$ cat src/rtl/stopwatch_ctrl_if.sv
// Button, overflow and control/status signals between the stopwatch
// controller (slave) and the logic that drives it and consumes its outputs (master).
interface stopwatch_ctrl_if;
    logic       btn_ss;
    logic       btn_lr;
    logic       ovf_in;
    logic       tick;
    logic       cnt_clr;
    logic       lap_hold;
    logic       ovf;
    logic [1:0] state;

    modport master (
        output btn_ss, btn_lr, ovf_in,
        input  tick, cnt_clr, lap_hold, ovf, state
    );

    modport slave (
        input  btn_ss, btn_lr, ovf_in,
        output tick, cnt_clr, lap_hold, ovf, state
    );
endinterface

$ cat src/rtl/stopwatch_ctrl.sv
// Stopwatch control FSM: decodes start/stop and lap/reset pulses, prescales
// clk into the counter-chain tick, and raises clear, lap-freeze and overflow.
module stopwatch_ctrl #(
    parameter int DIV   = 1000000,
    parameter int DIV_W = 20
) (
    input  logic                 clk,
    input  logic                 rst,
    stopwatch_ctrl_if.slave      bus
);

    typedef enum logic [1:0] {
        IDLE = 2'b00,
        RUN  = 2'b01,
        STOP = 2'b10,
        LAP  = 2'b11
    } state_t;

    localparam logic [DIV_W-1:0] P_MAX = DIV_W'(DIV - 1);

    state_t           state_q, state_d;
    logic [DIV_W-1:0] p_q, p_d;
    logic             tick_q, tick_d;
    logic             clr_q, clr_d;
    logic             hold_q, hold_d;
    logic             ovf_q, ovf_d;

    always_comb begin
        // NOTE: every signal driven here gets a default first, so no path can infer a latch.
        state_d = state_q;
        hold_d  = hold_q;
        ovf_d   = ovf_q;
        clr_d   = 1'b0;
        p_d     = p_q;
        tick_d  = 1'b0;

        // btn_ss is tested before btn_lr everywhere, so it wins a simultaneous press.
        case (state_q)
            IDLE: begin
                if (bus.btn_ss) state_d = RUN;
            end
            RUN: begin
                if (bus.ovf_in) begin
                    state_d = STOP;
                    ovf_d   = 1'b1;
                end else if (bus.btn_ss) begin
                    state_d = STOP;
                end else if (bus.btn_lr) begin
                    state_d = LAP;
                    hold_d  = 1'b1;
                end
            end
            LAP: begin
                if (bus.ovf_in) begin
                    state_d = STOP;
                    ovf_d   = 1'b1;
                    hold_d  = 1'b0;
                end else if (bus.btn_ss) begin
                    state_d = STOP;
                    hold_d  = 1'b0;
                end else if (bus.btn_lr) begin
                    state_d = RUN;
                    hold_d  = 1'b0;
                end
            end
            STOP: begin
                if (bus.btn_ss) begin
                    if (!ovf_q) state_d = RUN;
                end else if (bus.btn_lr) begin
                    state_d = IDLE;
                    clr_d   = 1'b1;
                    ovf_d   = 1'b0;
                end
            end
            default: state_d = IDLE;
        endcase

        // Prescaler acts on the current state; STOP keeps the partial period.
        if (state_q == RUN || state_q == LAP) begin
            if (p_q == P_MAX) begin
                p_d    = '0;
                tick_d = 1'b1;
            end else begin
                p_d = p_q + DIV_W'(1);
            end
        end else if (state_q == IDLE || clr_d) begin
            p_d = '0;
        end
    end

    always_ff @(posedge clk or negedge rst) begin
        if (!rst) begin
            state_q <= IDLE;
            p_q     <= '0;
            tick_q  <= 1'b0;
            clr_q   <= 1'b0;
            hold_q  <= 1'b0;
            ovf_q   <= 1'b0;
        end else begin
            // NOTE: non-blocking updates so every register samples the same pre-edge values.
            state_q <= state_d;
            p_q     <= p_d;
            tick_q  <= tick_d;
            clr_q   <= clr_d;
            hold_q  <= hold_d;
            ovf_q   <= ovf_d;
        end
    end

    assign bus.state    = state_q;
    assign bus.tick     = tick_q;
    assign bus.cnt_clr  = clr_q;
    assign bus.lap_hold = hold_q;
    assign bus.ovf      = ovf_q;

endmodule

$ cat src/flat_wrapper.sv
// flat-port wrapper written by rule: the top's interface ports become plain ports
module stopwatch_ctrl_flat 
#(
    parameter int DIV   = 1000000,
    parameter int DIV_W = 20
)
  (clk, rst, bus_btn_ss, bus_btn_lr, bus_ovf_in, bus_tick, bus_cnt_clr, bus_lap_hold, bus_ovf, bus_state);
  stopwatch_ctrl_if bus_i ();
  input  logic clk;
  input  logic rst;
  input wire logic [$bits(bus_i.btn_ss)-1:0] bus_btn_ss;
  input wire logic [$bits(bus_i.btn_lr)-1:0] bus_btn_lr;
  input wire logic [$bits(bus_i.ovf_in)-1:0] bus_ovf_in;
  output wire logic [$bits(bus_i.tick)-1:0] bus_tick;
  output wire logic [$bits(bus_i.cnt_clr)-1:0] bus_cnt_clr;
  output wire logic [$bits(bus_i.lap_hold)-1:0] bus_lap_hold;
  output wire logic [$bits(bus_i.ovf)-1:0] bus_ovf;
  output wire logic [$bits(bus_i.state)-1:0] bus_state;
  assign bus_i.btn_ss = bus_btn_ss;
  assign bus_i.btn_lr = bus_btn_lr;
  assign bus_i.ovf_in = bus_ovf_in;
  assign bus_tick = bus_i.tick;
  assign bus_cnt_clr = bus_i.cnt_clr;
  assign bus_lap_hold = bus_i.lap_hold;
  assign bus_ovf = bus_i.ovf;
  assign bus_state = bus_i.state;
  stopwatch_ctrl #(.DIV(DIV), .DIV_W(DIV_W)) u_core (.clk(clk), .rst(rst), .bus(bus_i));
endmodule
$ cat config.mk
export PLATFORM = ihp-sg13g2
export DESIGN_NAME = stopwatch_ctrl_flat
export DESIGN_NICKNAME = d
export VERILOG_FILES = /design/src/rtl/stopwatch_ctrl_if.sv /design/src/rtl/stopwatch_ctrl.sv /design/src/flat_wrapper.sv
export SDC_FILE = /design/constraint.sdc
export NUM_CORES = 1
export LEC_CHECK = 0
export BUFFER_PORTS_ARGS = -buffer_cell sg13g2_buf_2
export CELL_PAD_IN_SITES_DETAIL_PLACEMENT = 0
export CELL_PAD_IN_SITES_GLOBAL_PLACEMENT = 1
export CORE_UTILIZATION = 47
export CTS_CLUSTER_SIZE = 7
export DETAILED_ROUTE_END_ITERATION = 10
export HOLD_SLACK_MARGIN = 0.15
export PLACE_DENSITY = 0.79
export REMOVE_ABC_BUFFERS = 1
export SLEW_MARGIN = 25
export SYNTH_ARGS = -nofsm -noshare
export SYNTH_HDL_FRONTEND = slang
export SYNTH_SLANG_ARGS = --single-unit
$ cat constraint.sdc
create_clock -name clk -period 1.24 [get_ports clk]
set_input_delay 0.062 -clock clk [delete_from_list [all_inputs] [get_ports clk]]
set_output_delay 0.062 -clock clk [all_outputs]
set_load 0.05 [all_outputs]
* Word level (Yosys, flattened, before mapping)
Index checks and enable logic that the tools add are counted.
** Operators by class
- Multiplexer cells :: 29
- Add/sub/neg operators :: 1
- Reductions and logical operators :: 10
- Equality and inequality tests :: 15
** Operators by type and width (number)
- $mux 20 :: 3
- $add 20x1->20 const B :: 1
- $eq 20x20->1 const B :: 1
- $mux 2 :: 10
- $mux 1 :: 13
- $ne 2x2->1 const B :: 6
- $reduce_and 5->1 :: 2
- $ne 4x4->1 const B :: 2
- $pmux 2 s4 :: 1
- $ne 3x3->1 const B :: 2
- $reduce_bool 2->1 :: 3
- $eq 2x2->1 const B :: 2
- $pmux 1 s2 :: 2
- $reduce_and 4->1 :: 1
- $eq 2x1->1 const B :: 1
- $logic_not 2->1 :: 1
- $logic_or 1x1->1 :: 2
- $ne 2x1->1 const B :: 1
- $reduce_or 2->1 :: 1
** Word-level totals
- Flip-flop bits (word level) :: 26
- Output and inout port bits :: 6
- Word-level logic and storage cells :: 61

* Longest topological paths before layout
Gate-level depths: netlist (run 1).
- Depth in word-level cells :: 6
- Depth in mapped cells :: 7

* Worst setup path before layout (run 1)
Ideal clock, no wire load.
- Kind :: register to register
- Start :: register u_core.p_q[1]
- End :: register u_core.p_q[15]
- Required time :: 1.121 ns
- Stages on the path, launching flop included :: 8
- Arrival :: 0.997 ns
- Setup slack :: 0.124 ns
- Buffers on the path :: 2
- Period minus slack after synthesis :: 1.116 ns
- Cell sequence :: dfrbpq_1 > nand4_1 > buf_4 > nor4_2 > buf_8 > nand3_1 > or3_1 > nand3_1
** On the way
- Word-level cells in the longest chain between the ends :: 3
- Elaborated cells between the ends (all ways) :: 4
- Classes of those cells :: add/sub (1); eq/ne (1); mux (2)
** Ends and longest elaborated chain
- from (decl) :: RTL line stopwatch_ctrl.sv:22 : logic [DIV_W-1:0] p_q, p_d;
- from (signal assigned) :: RTL line stopwatch_ctrl.sv:102 : p_q <= p_d;
- $add 20x1->20 or $eq 20x20->1 (tied branches) :: RTL line stopwatch_ctrl.sv:84, stopwatch_ctrl.sv:80
- $mux 20 * :: RTL line stopwatch_ctrl.sv:80 : if (p_q == P_MAX) begin
- $mux 20 * :: RTL line stopwatch_ctrl.sv:79 : if (state_q == RUN || state_q == LAP) begin
Every way passes the cells marked *; elsewhere a longest branch is shown, timed or not.
A chain may end at the register's enable or synchronous reset.

* Worst setup path in the final report (run 1)
- Start :: register u_core.p_q[8]
- End :: register u_core.p_q[17]
The elaborated chain is that of the path after synthesis.

==> results of run 1 <==
-- sequential cells by signal, indices dropped and copies added, names as in the netlist --
name / count
u_core.p_q: 20
u_core.bus.lap_hold: 1
u_core.bus.tick: 1
u_core.bus.cnt_clr: 1
u_core.bus.ovf: 1
u_core.bus.state: 2
-- routing by layer --
layer   GRT usage [%]  up-vias  routed length [µm]
Metal3           9.30       14                2030
Metal4              0        0                  64
Metal1              -      715                   -
Metal5              0        -                   0
Metal2           14.1      606                2530
-- logic make-up (layout without fill, tap and decap cells) --
family | count (synthesis) | count (layout) | share of synthesized area, %
buffers and inverters | 22 | 64 | 6.43
multiplexers | 1 | 1 | 0.692
flip-flops | 26 | 26 | 48.6
XOR/XNOR | 1 | 1 | 0.553
AND/OR/NAND/NOR | 84 | 84 | 29.1
AO/OA/AOI/OAI | 40 | 40 | 14.7
-- tightest hold or removal path, stage by stage (launching register included) --
cell and delay (ns):
dfrbpq_1 0.19, o21ai_1 0.05, o21ai_1 0.04
-- layout by cell type, fill, tap and decap left out, types with 10 or more instances in the layout --
| master | synthesis | routed |
|---|---|---|
| inv_1 | 12 | 14 |
| buf_2 | 0 | 12 |
| nor2_1 | 14 | 14 |
| dfrbpq_1 | 26 | 23 |
| o21ai_1 | 25 | 25 |
| buf_1 | 7 | 27 |
| nand2_1 | 20 | 20 |
| nand4_1 | 10 | 10 |
| nand3_1 | 15 | 15 |
-- through the flow --
step	utilization, %	total power, µW	setup slack [ns]	hold WS (ns)	std cells
after CTS	55.5	2230	0.00732	0.314	211
after detailed placement	52.4	1880	-0.0162	0.249	199
final	56.6	2230	0.0781	0.315	216
after floorplan	-	1670	-0.473	0.159	164
after global routing	56.6	2340	-0.0187	0.347	216
after global placement	52.4	1870	0.0427	0.247	199
-- repair_timing --
| action | 4_1_cts | 5_1_grt |
|---|---|---|
| setup buffers | 0 | 5 |
| endpoints found under the hold margin | 8 | 0 |
| endpoints found under the setup margin | 2 | 11 |
| resized for setup | 1 | 6 |
| pin swaps | 0 | 6 |
| hold buffers | 5 | 0 |
-- worst paths after layout --
| check | start | end | depth (start not counted) |
|---|---|---|---|
| min in group asynchronous | rst | u_core.p_q[17] | 2 |
| worst max register to register | u_core.p_q[8] | u_core.p_q[17] | 7 |
| worst max-delay path | u_core.p_q[8] | u_core.p_q[17] | 7 |
| worst min register to register | u_core.bus.lap_hold | u_core.bus.lap_hold | 2 |
| max in group asynchronous | rst | u_core.bus.cnt_clr | 3 |
| worst min-delay path | u_core.bus.lap_hold | u_core.bus.lap_hold | 2 |
-- layout make-up --
type                    instances  area, µm²
clock buffers                   5       72.6
clock inverters                 2       10.9
fillers                       304       2320
inverters                      12       65.3
multi-input cells             126       1200
flip-flops and latches         26       1280
repair buffers                 45        401
-- cell usage after synthesis (all sizes together) --
master   n  area share [%]
or3      1            0.48
and4     1            0.55
and2     5             1.7
nor2b    1            0.35
a21o     3             1.5
or4      1            0.55
nand3b   2            0.97
inv     12             2.5
nor4     4             2.1
nor3     4             1.4
a21oi    6             2.1
nor2    15             4.3
o21ai   25             8.6
a22oi    6             2.5
nand4   10             4.1
nand2b   4             1.4
xnor2    1            0.55
nand2   20             5.5
buf     10             3.9
and3     1            0.48
nand3   15             5.2
mux2     1            0.69
dfrbpq  26              49
-- power breakdown --
group          switching (µW)  internal, µW
clock network             188           154
registers                53.0          1260
logic                     395           176
total                     636          1590
==> results.md, run 1 <==
- Outcome: finished clean
- TritonCTS clock tree: done
- Crit path time final: 1.16 ns
- Row count: 19
- Ant diodes: 0
- Sequential-to-total area share from yosys stat: 48.6%
- Largest net degree at the start of global routing: 9
- # IOs: 11
- CTS HTree Levels: 2
- Vias: 1,335
- Max-fanout violation count: 0
- Total gr overflow: 0
- Count of cell types in the netlist: 27
- TritonCTS buffer count: 5
- Initial drt markers: 87
- # DRC: 0
- CTS max path bufs: 2
- Via/cell ratio: between 6 and 7
- Core area: 5340 µm²
- Worst Path Buf+Inv: 2
- N_taps: 0
- Initial core utilization: 49.1%
- DRT Pass-1 Iters: 4
- Critical path arrival: between 1 and 1.5 ns
- Fin crit share: 93.7%
- Relative slew slack: 91.0%
- Post-layout nets: 221
- Max VDD drop: ~9.6 mV
- Critical path startpoint category: register
- Fmax: 861 MHz
- Pwr per Cell Area: approximately 740 nW/µm²
- Overall Global Routing Usage: between 5 and 6%
- RePlAce Congestion: 0.454
- Max cap viols: 0
- CP Capture Type: register
- WP data required: ~1.3 ns
- Area growth syn-to-layout: 15.3%
- Die Y: approximately 110 µm
- Routed wire length: 4620 µm
- Leak pwr: 0.156 µW
- Antenna violations before repair: 0
- Chip width: 110 µm
- Max FO, Critical Path: 7
- Delay-heaviest family, CP: simple AND/OR/NAND/NOR gates
- Share of cells above drive strength 1: 11.6%
- Largest stage delay, worst path: roughly 0.23 ns
- Die ar.: 12,000 µm²
- CTS sink count: 26
- Synthesized area per cell: 15.1 µm²
- Synth Cell Area: 2620 µm²
- Worst skew pair latency: 0.20 ns
- Setup_tns: 0 ns
- Final Max Tran Viols: 0
- Least-Margin Pin Slew: 0.226 ns
- First-pass GRT wire length: 7730 µm
- Worst-path clk slew: roughly 0.05 ns
- R2R setup slack: 0.08 ns
- Final setup vio count: 0
- Dpl hpwl: between 3000 and 4000 µm
- Hold Crit Class: reg2reg
- Placed standard-cell area: between 2000 and 3000 µm²
- Slowest CP cell: dfrbpq_1
- Port Buffers: 10
- Cell area after layout: 3020 µm²
- Flops & latches, synth: 26
- Avg WL per Cell: 21.4 µm
- WS Path Type: reg2reg
- Routed Antenna Nets: 0
- Final hold vios: 0
- Post-Synthesis Cells: 174
- CTS root buffer: buf_4
- Vias in the first global route: 1,340
- YS warnings: 1
- Cells along the critical path: nand4_1 -> nor4_2 -> buf_2 -> buf_1 -> and4_1 -> a22oi_1 -> nand2_1
- Clock Skews: slightly below 0.009 ns
(Power assumes the default switching activity.)
==> run 2, diff against run 1 <==
--- a/config.mk
+++ b/config.mk
@@ -15,2 +15,3 @@
 export PLACE_DENSITY = 0.79
+export RECOVER_POWER = 25
 export REMOVE_ABC_BUFFERS = 1
==> constraint.sdc (replaced) <==
create_clock -name clk -period 1.24 [get_ports clk]
set_input_delay 0.124 -clock clk [delete_from_list [all_inputs] [get_ports clk]]
set_output_delay 0.124 -clock clk [all_outputs]
set_load 0.05 [all_outputs]
==> results.md, run 2 (synthesized netlist as in run 1, its figures left out) <==
- Outcome: finished clean
- Cells along the critical path: nand4_1 -> nor4_2 -> buf_2 -> and3_1 -> nand3_1 -> a22oi_1
- CTS max path bufs: 2 (unchanged)
- Vias in the first global route: 1,356 (+1.2%)
- Fmax: 866 MHz (+0.56%)
- Max FO, Critical Path: 7 (unchanged)
- Relative slew slack: 90.8% (-0.17 points)
- Area growth syn-to-layout: 14.1%
- TritonCTS buffer count: 5 (unchanged)
- Power Total: 2220 µW (-0.14%)
- Worst Path Buf+Inv: 1 (-1)
- Max-fanout violation count: 0 (unchanged)
- Avg WL per Cell: 21.3 µm (-0.28%)
- Metal3 wire len: 1950 µm (-3.7%)
- Largest stage delay, worst path: 0.24 ns (about the same)
- N_taps: 0 (unchanged)
- CTS HTree Levels: 2 (unchanged)
- Largest net degree at the start of global routing: 9 (unchanged)
- Most frequent cells in the layout: 25 x o21ai_1, 24 x buf_1, 21 x dfrbpq_1
- Final setup vio count: 0 (unchanged)
- Final hold vios: 0 (unchanged)
- CTS root buffer: buf_4
- Total gr overflow: 0 (unchanged)
- WP data required: 1.31 ns (-0.02 ns)
- Port Buffers: 10 (unchanged)
- First-pass GRT wire length: 7370 µm (-4.6%)
- Pwr per Cell Area: 742 nW/µm² (+0.89%)
- Register Area: 1280 µm² (+0.28%)
- Leak pwr: 0.158 µW (+1.6%)
- Metal2 wire length: 2440 µm (-3.4%)
- Multi-input gate area: 1210 µm² (+0.91%)
- Via/cell ratio: 6.43 (+4.0%)
- Worst slack, placed: -0.00813 ns (+0.00807 ns)
- Critical path arrival: 1.23 ns (-0.02 ns)
- Biggest register: u_core.p_q
- Number of flip-flops in the largest register: 20 (unchanged)
- Initial core utilization: 49.1% (unchanged)
- Slowest CP cell: dfrbpq_1
- Filler cell count: 304 (unchanged)
- Routed wire length: 4520 µm (-2.1%)
- Max cap viols: 0 (unchanged)
- Share of cells above drive strength 1: 13.7% (+2.1 points)
- Die Y: 110 µm (unchanged)
- Overall Global Routing Usage: 5.35% (-0.35 points)
- Row count: 19 (unchanged)
- Antenna violations before repair: 0 (unchanged)
- Metal4 WL: 128 µm (+100%)
- Worst-path clk slew: 0.05 ns (about the same)
- Crit path time final: 1.16 ns (-0.00651 ns)
- Die ar.: 12,000 µm² (unchanged)
- Max VDD drop: 5.46 mV (-43%)
- Commonest non-fill, non-tap cell in the layout: o21ai_1
- Least-Margin Pin Slew: 0.230 ns (+0.00429 ns)
- Worst skew pair latency: 0.20 ns (about the same)
- Vias: 1,363 (+2.1%)
- Fin crit share: 93.2% (-0.52 points)
- Ant diodes: 0 (unchanged)
- Dpl hpwl: 3230 µm (about the same)
- RePlAce Congestion: 0.453 (about the same)
- Min Hold Slack: 0.172 ns (-0.143 ns)
- WS Path Type: reg2reg
- Final WS setup: 0.0847 ns (+0.00651 ns)
- Finished Layout Cells: 212 (-1.9%)
- Routed Antenna Nets: 0 (unchanged)
- DP Cell Count: 199 (unchanged)
- DRT Pass-1 Iters: 4 (unchanged)
- CP Capture Type: register
- CTS sink count: 26 (unchanged)
- TritonCTS clock tree: done
- Final Max Tran Viols: 0 (unchanged)
- # IOs: 11 (unchanged)
- Initial drt markers: 94 (+8.0%)
- Critical path startpoint category: register
- # DRC: 0 (unchanged)
- Core area: 5340 µm² (unchanged)
- Post-layout nets: 217 (-1.8%)
- Clock Skews: 0.00257 ns (-0.00620 ns)
- Chip width: 110 µm (unchanged)
- Delay-heaviest family, CP: simple AND/OR/NAND/NOR gates
- Hold Crit Class: in2reg
[run 2: cell types whose count changed in the layout (fill, tap and decap cells not counted), sizes merged]
cell | before | now
buf | 45 | 43
dlygate4sd3 | 5 | 3
[run 2: stage by stage]
stage | utilization, % | area (µm²) | TNS, ns
CTS | 55.0 | 2940 | 0
detailed placement | 52.5 | 2800 | -0.00813
global placement | 52.5 | 2800 | 0
floorplan | - | 2520 | -8.44
finish | 56.0 | 2990 | 0
global route | 56.0 | 2990 | -0.00107
[run 2: area by class of cell]
cell class / instances / area share, %
Timing Repair Buffer: 41 / 11.9
Clock buffer: 5 / 2.42
Sequential cell: 26 / 42.8
Clock inverter: 2 / 0.364
Multi-Input combinational cell: 126 / 40.3
Inverter: 12 / 2.18
[run 2: what timing repair did]
item / 4_1_cts / 5_1_grt
pin swaps: 0 / 6
endpoints found under the setup margin: 2 / 15
hold endpoints to repair: 3 / 0
hold buffers: 3 / 0
setup buffers: 0 / 3
gates resized for setup: 1 / 9
[run 2: where the power goes]
group	switching [µW]	internal [µW]
sequential	51.0	1260
clock	183	154
combinational	394	178
[run 2: routing by layer]
metal	share of wire [%]	global-route usage [%]	vias to the layer above
Metal1	-	-	707
Metal4	2.8	0.200	0
Metal3	43	8.32	40
Metal2	54	13.6	616
Metal5	0	0	-
[run 2: worst reg2reg max path, stage delays in order (launching register included)]
cell	delay (ns)
dfrbpq_1	0.24
nand4_1	0.16
nor4_2	0.15
buf_2	0.14
and3_1	0.16
nand3_1	0.10
a22oi_1	0.09
[run 2: path summary, 6_finish.rpt]
path	start	end	slack, ns	depth (start not counted)
worst max-delay path	u_core.p_q[11]	u_core.p_q[18]	0.08	6
worst min-delay path	bus_btn_ss	u_core.bus.cnt_clr	0.17	3
worst max register to register	u_core.p_q[11]	u_core.p_q[18]	0.08	6
worst min register to register	u_core.bus.lap_hold	u_core.bus.lap_hold	0.32	2
max in group asynchronous	rst	u_core.p_q[11]	0.71	2
min in group asynchronous	rst	u_core.p_q[17]	0.23	1
==> run 3, diff against run 2 <==
- CORE_ASPECT_RATIO: default -> 0.7
- CORE_UTILIZATION: 47 -> 44
- PLACE_DENSITY: 0.79 -> 0.74
==> results.md, run 3 (synthesized netlist as in run 1, its figures left out) <==
- Outcome: finished clean
- RePlAce Congestion: 0.446 (-1.7%)
- # IOs: 11 (unchanged)
- Relative slew slack: 90.3% (-0.46 points)
- CP most frequent cell: buf_1
- Area growth syn-to-layout: 15.8%
- Initial drt markers: 131 (+39%)
- Clock Power Share: 15.1% (about the same)
- Placed standard-cell area: 2820 µm² (+0.45%)
- WP data required: 1.31 ns (about the same)
- Worst skew pair latency: 0.20 ns (about the same)
- Fmax: 821 MHz (-5.2%)
- Max cap viols: 0 (unchanged)
- Core area: 5540 µm² (+3.8%)
- Min Hold Slack: 0.283 ns (+0.111 ns)
- WS Path Type: reg2reg
- Critical path startpoint category: register
- Metal3 wire len: 2280 µm (+17%)
- Worst slack, placed: -0.0231 ns (-0.0149 ns)
- Routed wire length: 4700 µm (+3.9%)
- CTS max path bufs: 2 (unchanged)
- Final Max Tran Viols: 0 (unchanged)
- Leak pwr: 0.168 µW (+5.8%)
- Number of flip-flops in the largest register: 20 (unchanged)
- Final setup vio count: 0 (unchanged)
- Sequential power share: 58.9% (-0.2 points)
- Clock Skews: 0.00579 ns (+0.00322 ns)
- Pwr per Cell Area: 733 nW/µm² (-1.3%)
- Slowest CP cell: nor4_1
- TritonCTS buffer count: 5 (unchanged)
- Filler cell count: 324 (+6.6%)
- Most frequent cells in the layout: 34 x buf_1, 25 x o21ai_1, 21 x dfrbpq_1
- Metal2 wire length: 2250 µm (-7.8%)
- Largest stage delay, worst path: 0.25 ns (about the same)
- Final WS setup: 0.0215 ns (-0.0631 ns)
- Largest net degree at the start of global routing: 9 (unchanged)
- Antenna violations before repair: 0 (unchanged)
- Hold Crit Class: in2async
- Metal4 WL: 143 µm (+12%)
- Ant diodes: 0 (unchanged)
- Least-Margin Pin Slew: 0.242 ns (+0.0116 ns)
- N_taps: 0 (unchanged)
- Crit path time final: 1.22 ns (+0.0631 ns)
- Vias in the first global route: 1,432 (+5.6%)
- CP Capture Type: register
- Via/cell ratio: 6.30 (-2.1%)
- Port Buffers: 10 (unchanged)
- Vias: 1,398 (+2.6%)
- Fin crit share: 98.3% (+5.1 points)
- RSZ-0062 raised after global routing: true
- TritonCTS clock tree: done
- CTS sink count: 26 (unchanged)
- Final hold vios: 0 (unchanged)
- Int Pwr: 1590 µW (-0.17%)
- Cell area after layout: 3040 µm² (+1.5%)
- Initial core utilization: 47.3% (-1.8 points)
- Total gr overflow: 0 (unchanged)
- Post-layout nets: 227 (+4.6%)
- Comb pwr share: 26.0% (+0.3 points)
- Psw: 635 µW (+1.1%)
- Chip width: 127 µm (+16%)
- Routed Antenna Nets: 0 (unchanged)
- Commonest non-fill, non-tap cell in the layout: buf_1
- Max-fanout violation count: 0 (unchanged)
- DRT Pass-1 Iters: 4 (unchanged)
- Die ar.: 12,700 µm² (+5.3%)
- First-pass GRT wire length: 8050 µm (+9.2%)
- Biggest register: u_core.p_q
- CTS HTree Levels: 2 (unchanged)
- CTS root buffer: buf_4
- Switching Share: 28.5% (+0.25 points)
- Max FO, Critical Path: 3 (-4)
- # DRC: 0 (unchanged)
- Cells along the critical path: nand4_1 -> buf_1 -> nor4_1 -> buf_1 -> nand3_1 -> a22oi_1
- Dpl hpwl: 3510 µm (+8.7%)
- Worst-path clk slew: 0.05 ns (about the same)
- Critical path arrival: 1.29 ns (+0.06 ns)
- Avg WL per Cell: 21.2 µm (-0.76%)
- Row count: 16 (-3)
- Die Y: 99.6 µm (-9.2%)
- Share of cells above drive strength 1: 12.2% (-1.5 points)
- Overall Global Routing Usage: 5.67% (+0.32 points)
- Max VDD drop: 4.80 mV (-12%)
[run 3: final timing paths]
check                           slack, ns            from              to  depth (start not counted)
worst min-delay path                 0.28             rst  u_core.p_q[12]                          1
worst max-delay path                 0.02   u_core.p_q[0]   u_core.p_q[9]                          6
worst min register to register       0.31  u_core.p_q[12]  u_core.p_q[12]                          1
min in group clk                     0.31  u_core.p_q[12]  u_core.p_q[12]                          1
max in group asynchronous            0.51             rst   u_core.p_q[9]                          3
worst max register to register       0.02   u_core.p_q[0]   u_core.p_q[9]                          6
[run 3: per-layer routing]
layer	vias up	global-route usage, %	share of wire [%]
Metal4	2	0	3.0
Metal5	-	0	0.49
Metal1	726	-	-
Metal2	638	13.6	48
Metal3	32	9.63	49
[run 3: through the flow]
step	cells	utilization, %	setup TNS [ns]	total power (µW)
after global placement	202	50.8	0	1880
final	222	54.8	0	2230
after detailed placement	202	50.8	-0.0606	1900
after floorplan	164	-	-8.44	1670
after global routing	222	54.8	-0.424	2350
after CTS	214	53.5	0	2240
[run 3: what timing repair did]
action / 4_1_cts / 5_1_grt
setup buffers: 2 / 8
setup endpoints to repair: 5 / 13
pin swaps: 1 / 13
endpoints found under the hold margin: 3 / 0
resized for setup: 0 / 10
hold buffers: 3 / 0
[run 3: area by class of cell]
type,count,area [µm²],share of cell area (%)
inverter,12,65.3,2.15
timing repair buffer,51,423,13.9
sequential,26,1280,42.2
clock buffer,5,72.6,2.39
multi-input combinational,126,1180,39.0
clock inverter,2,10.9,0.358
[run 3: critical path, delay by kind of cell (launching register included)]
family / cells / cell delay, ns
compound gates: 1 / 0.10
buf+inv: 2 / 0.29
flops: 1 / 0.20
simple gates: 3 / 0.52
[run 3: power by group through the flow]
stage	Combinational [µW]	Clock, µW	Sequential (µW)
2_1_floorplan	205	0	1470
3_3_place_gp	557	0	1320
3_5_place_dp	570	0	1330
4_1_cts	577	356	1310
5_1_grt	644	383	1320
6_report	580	336	1310
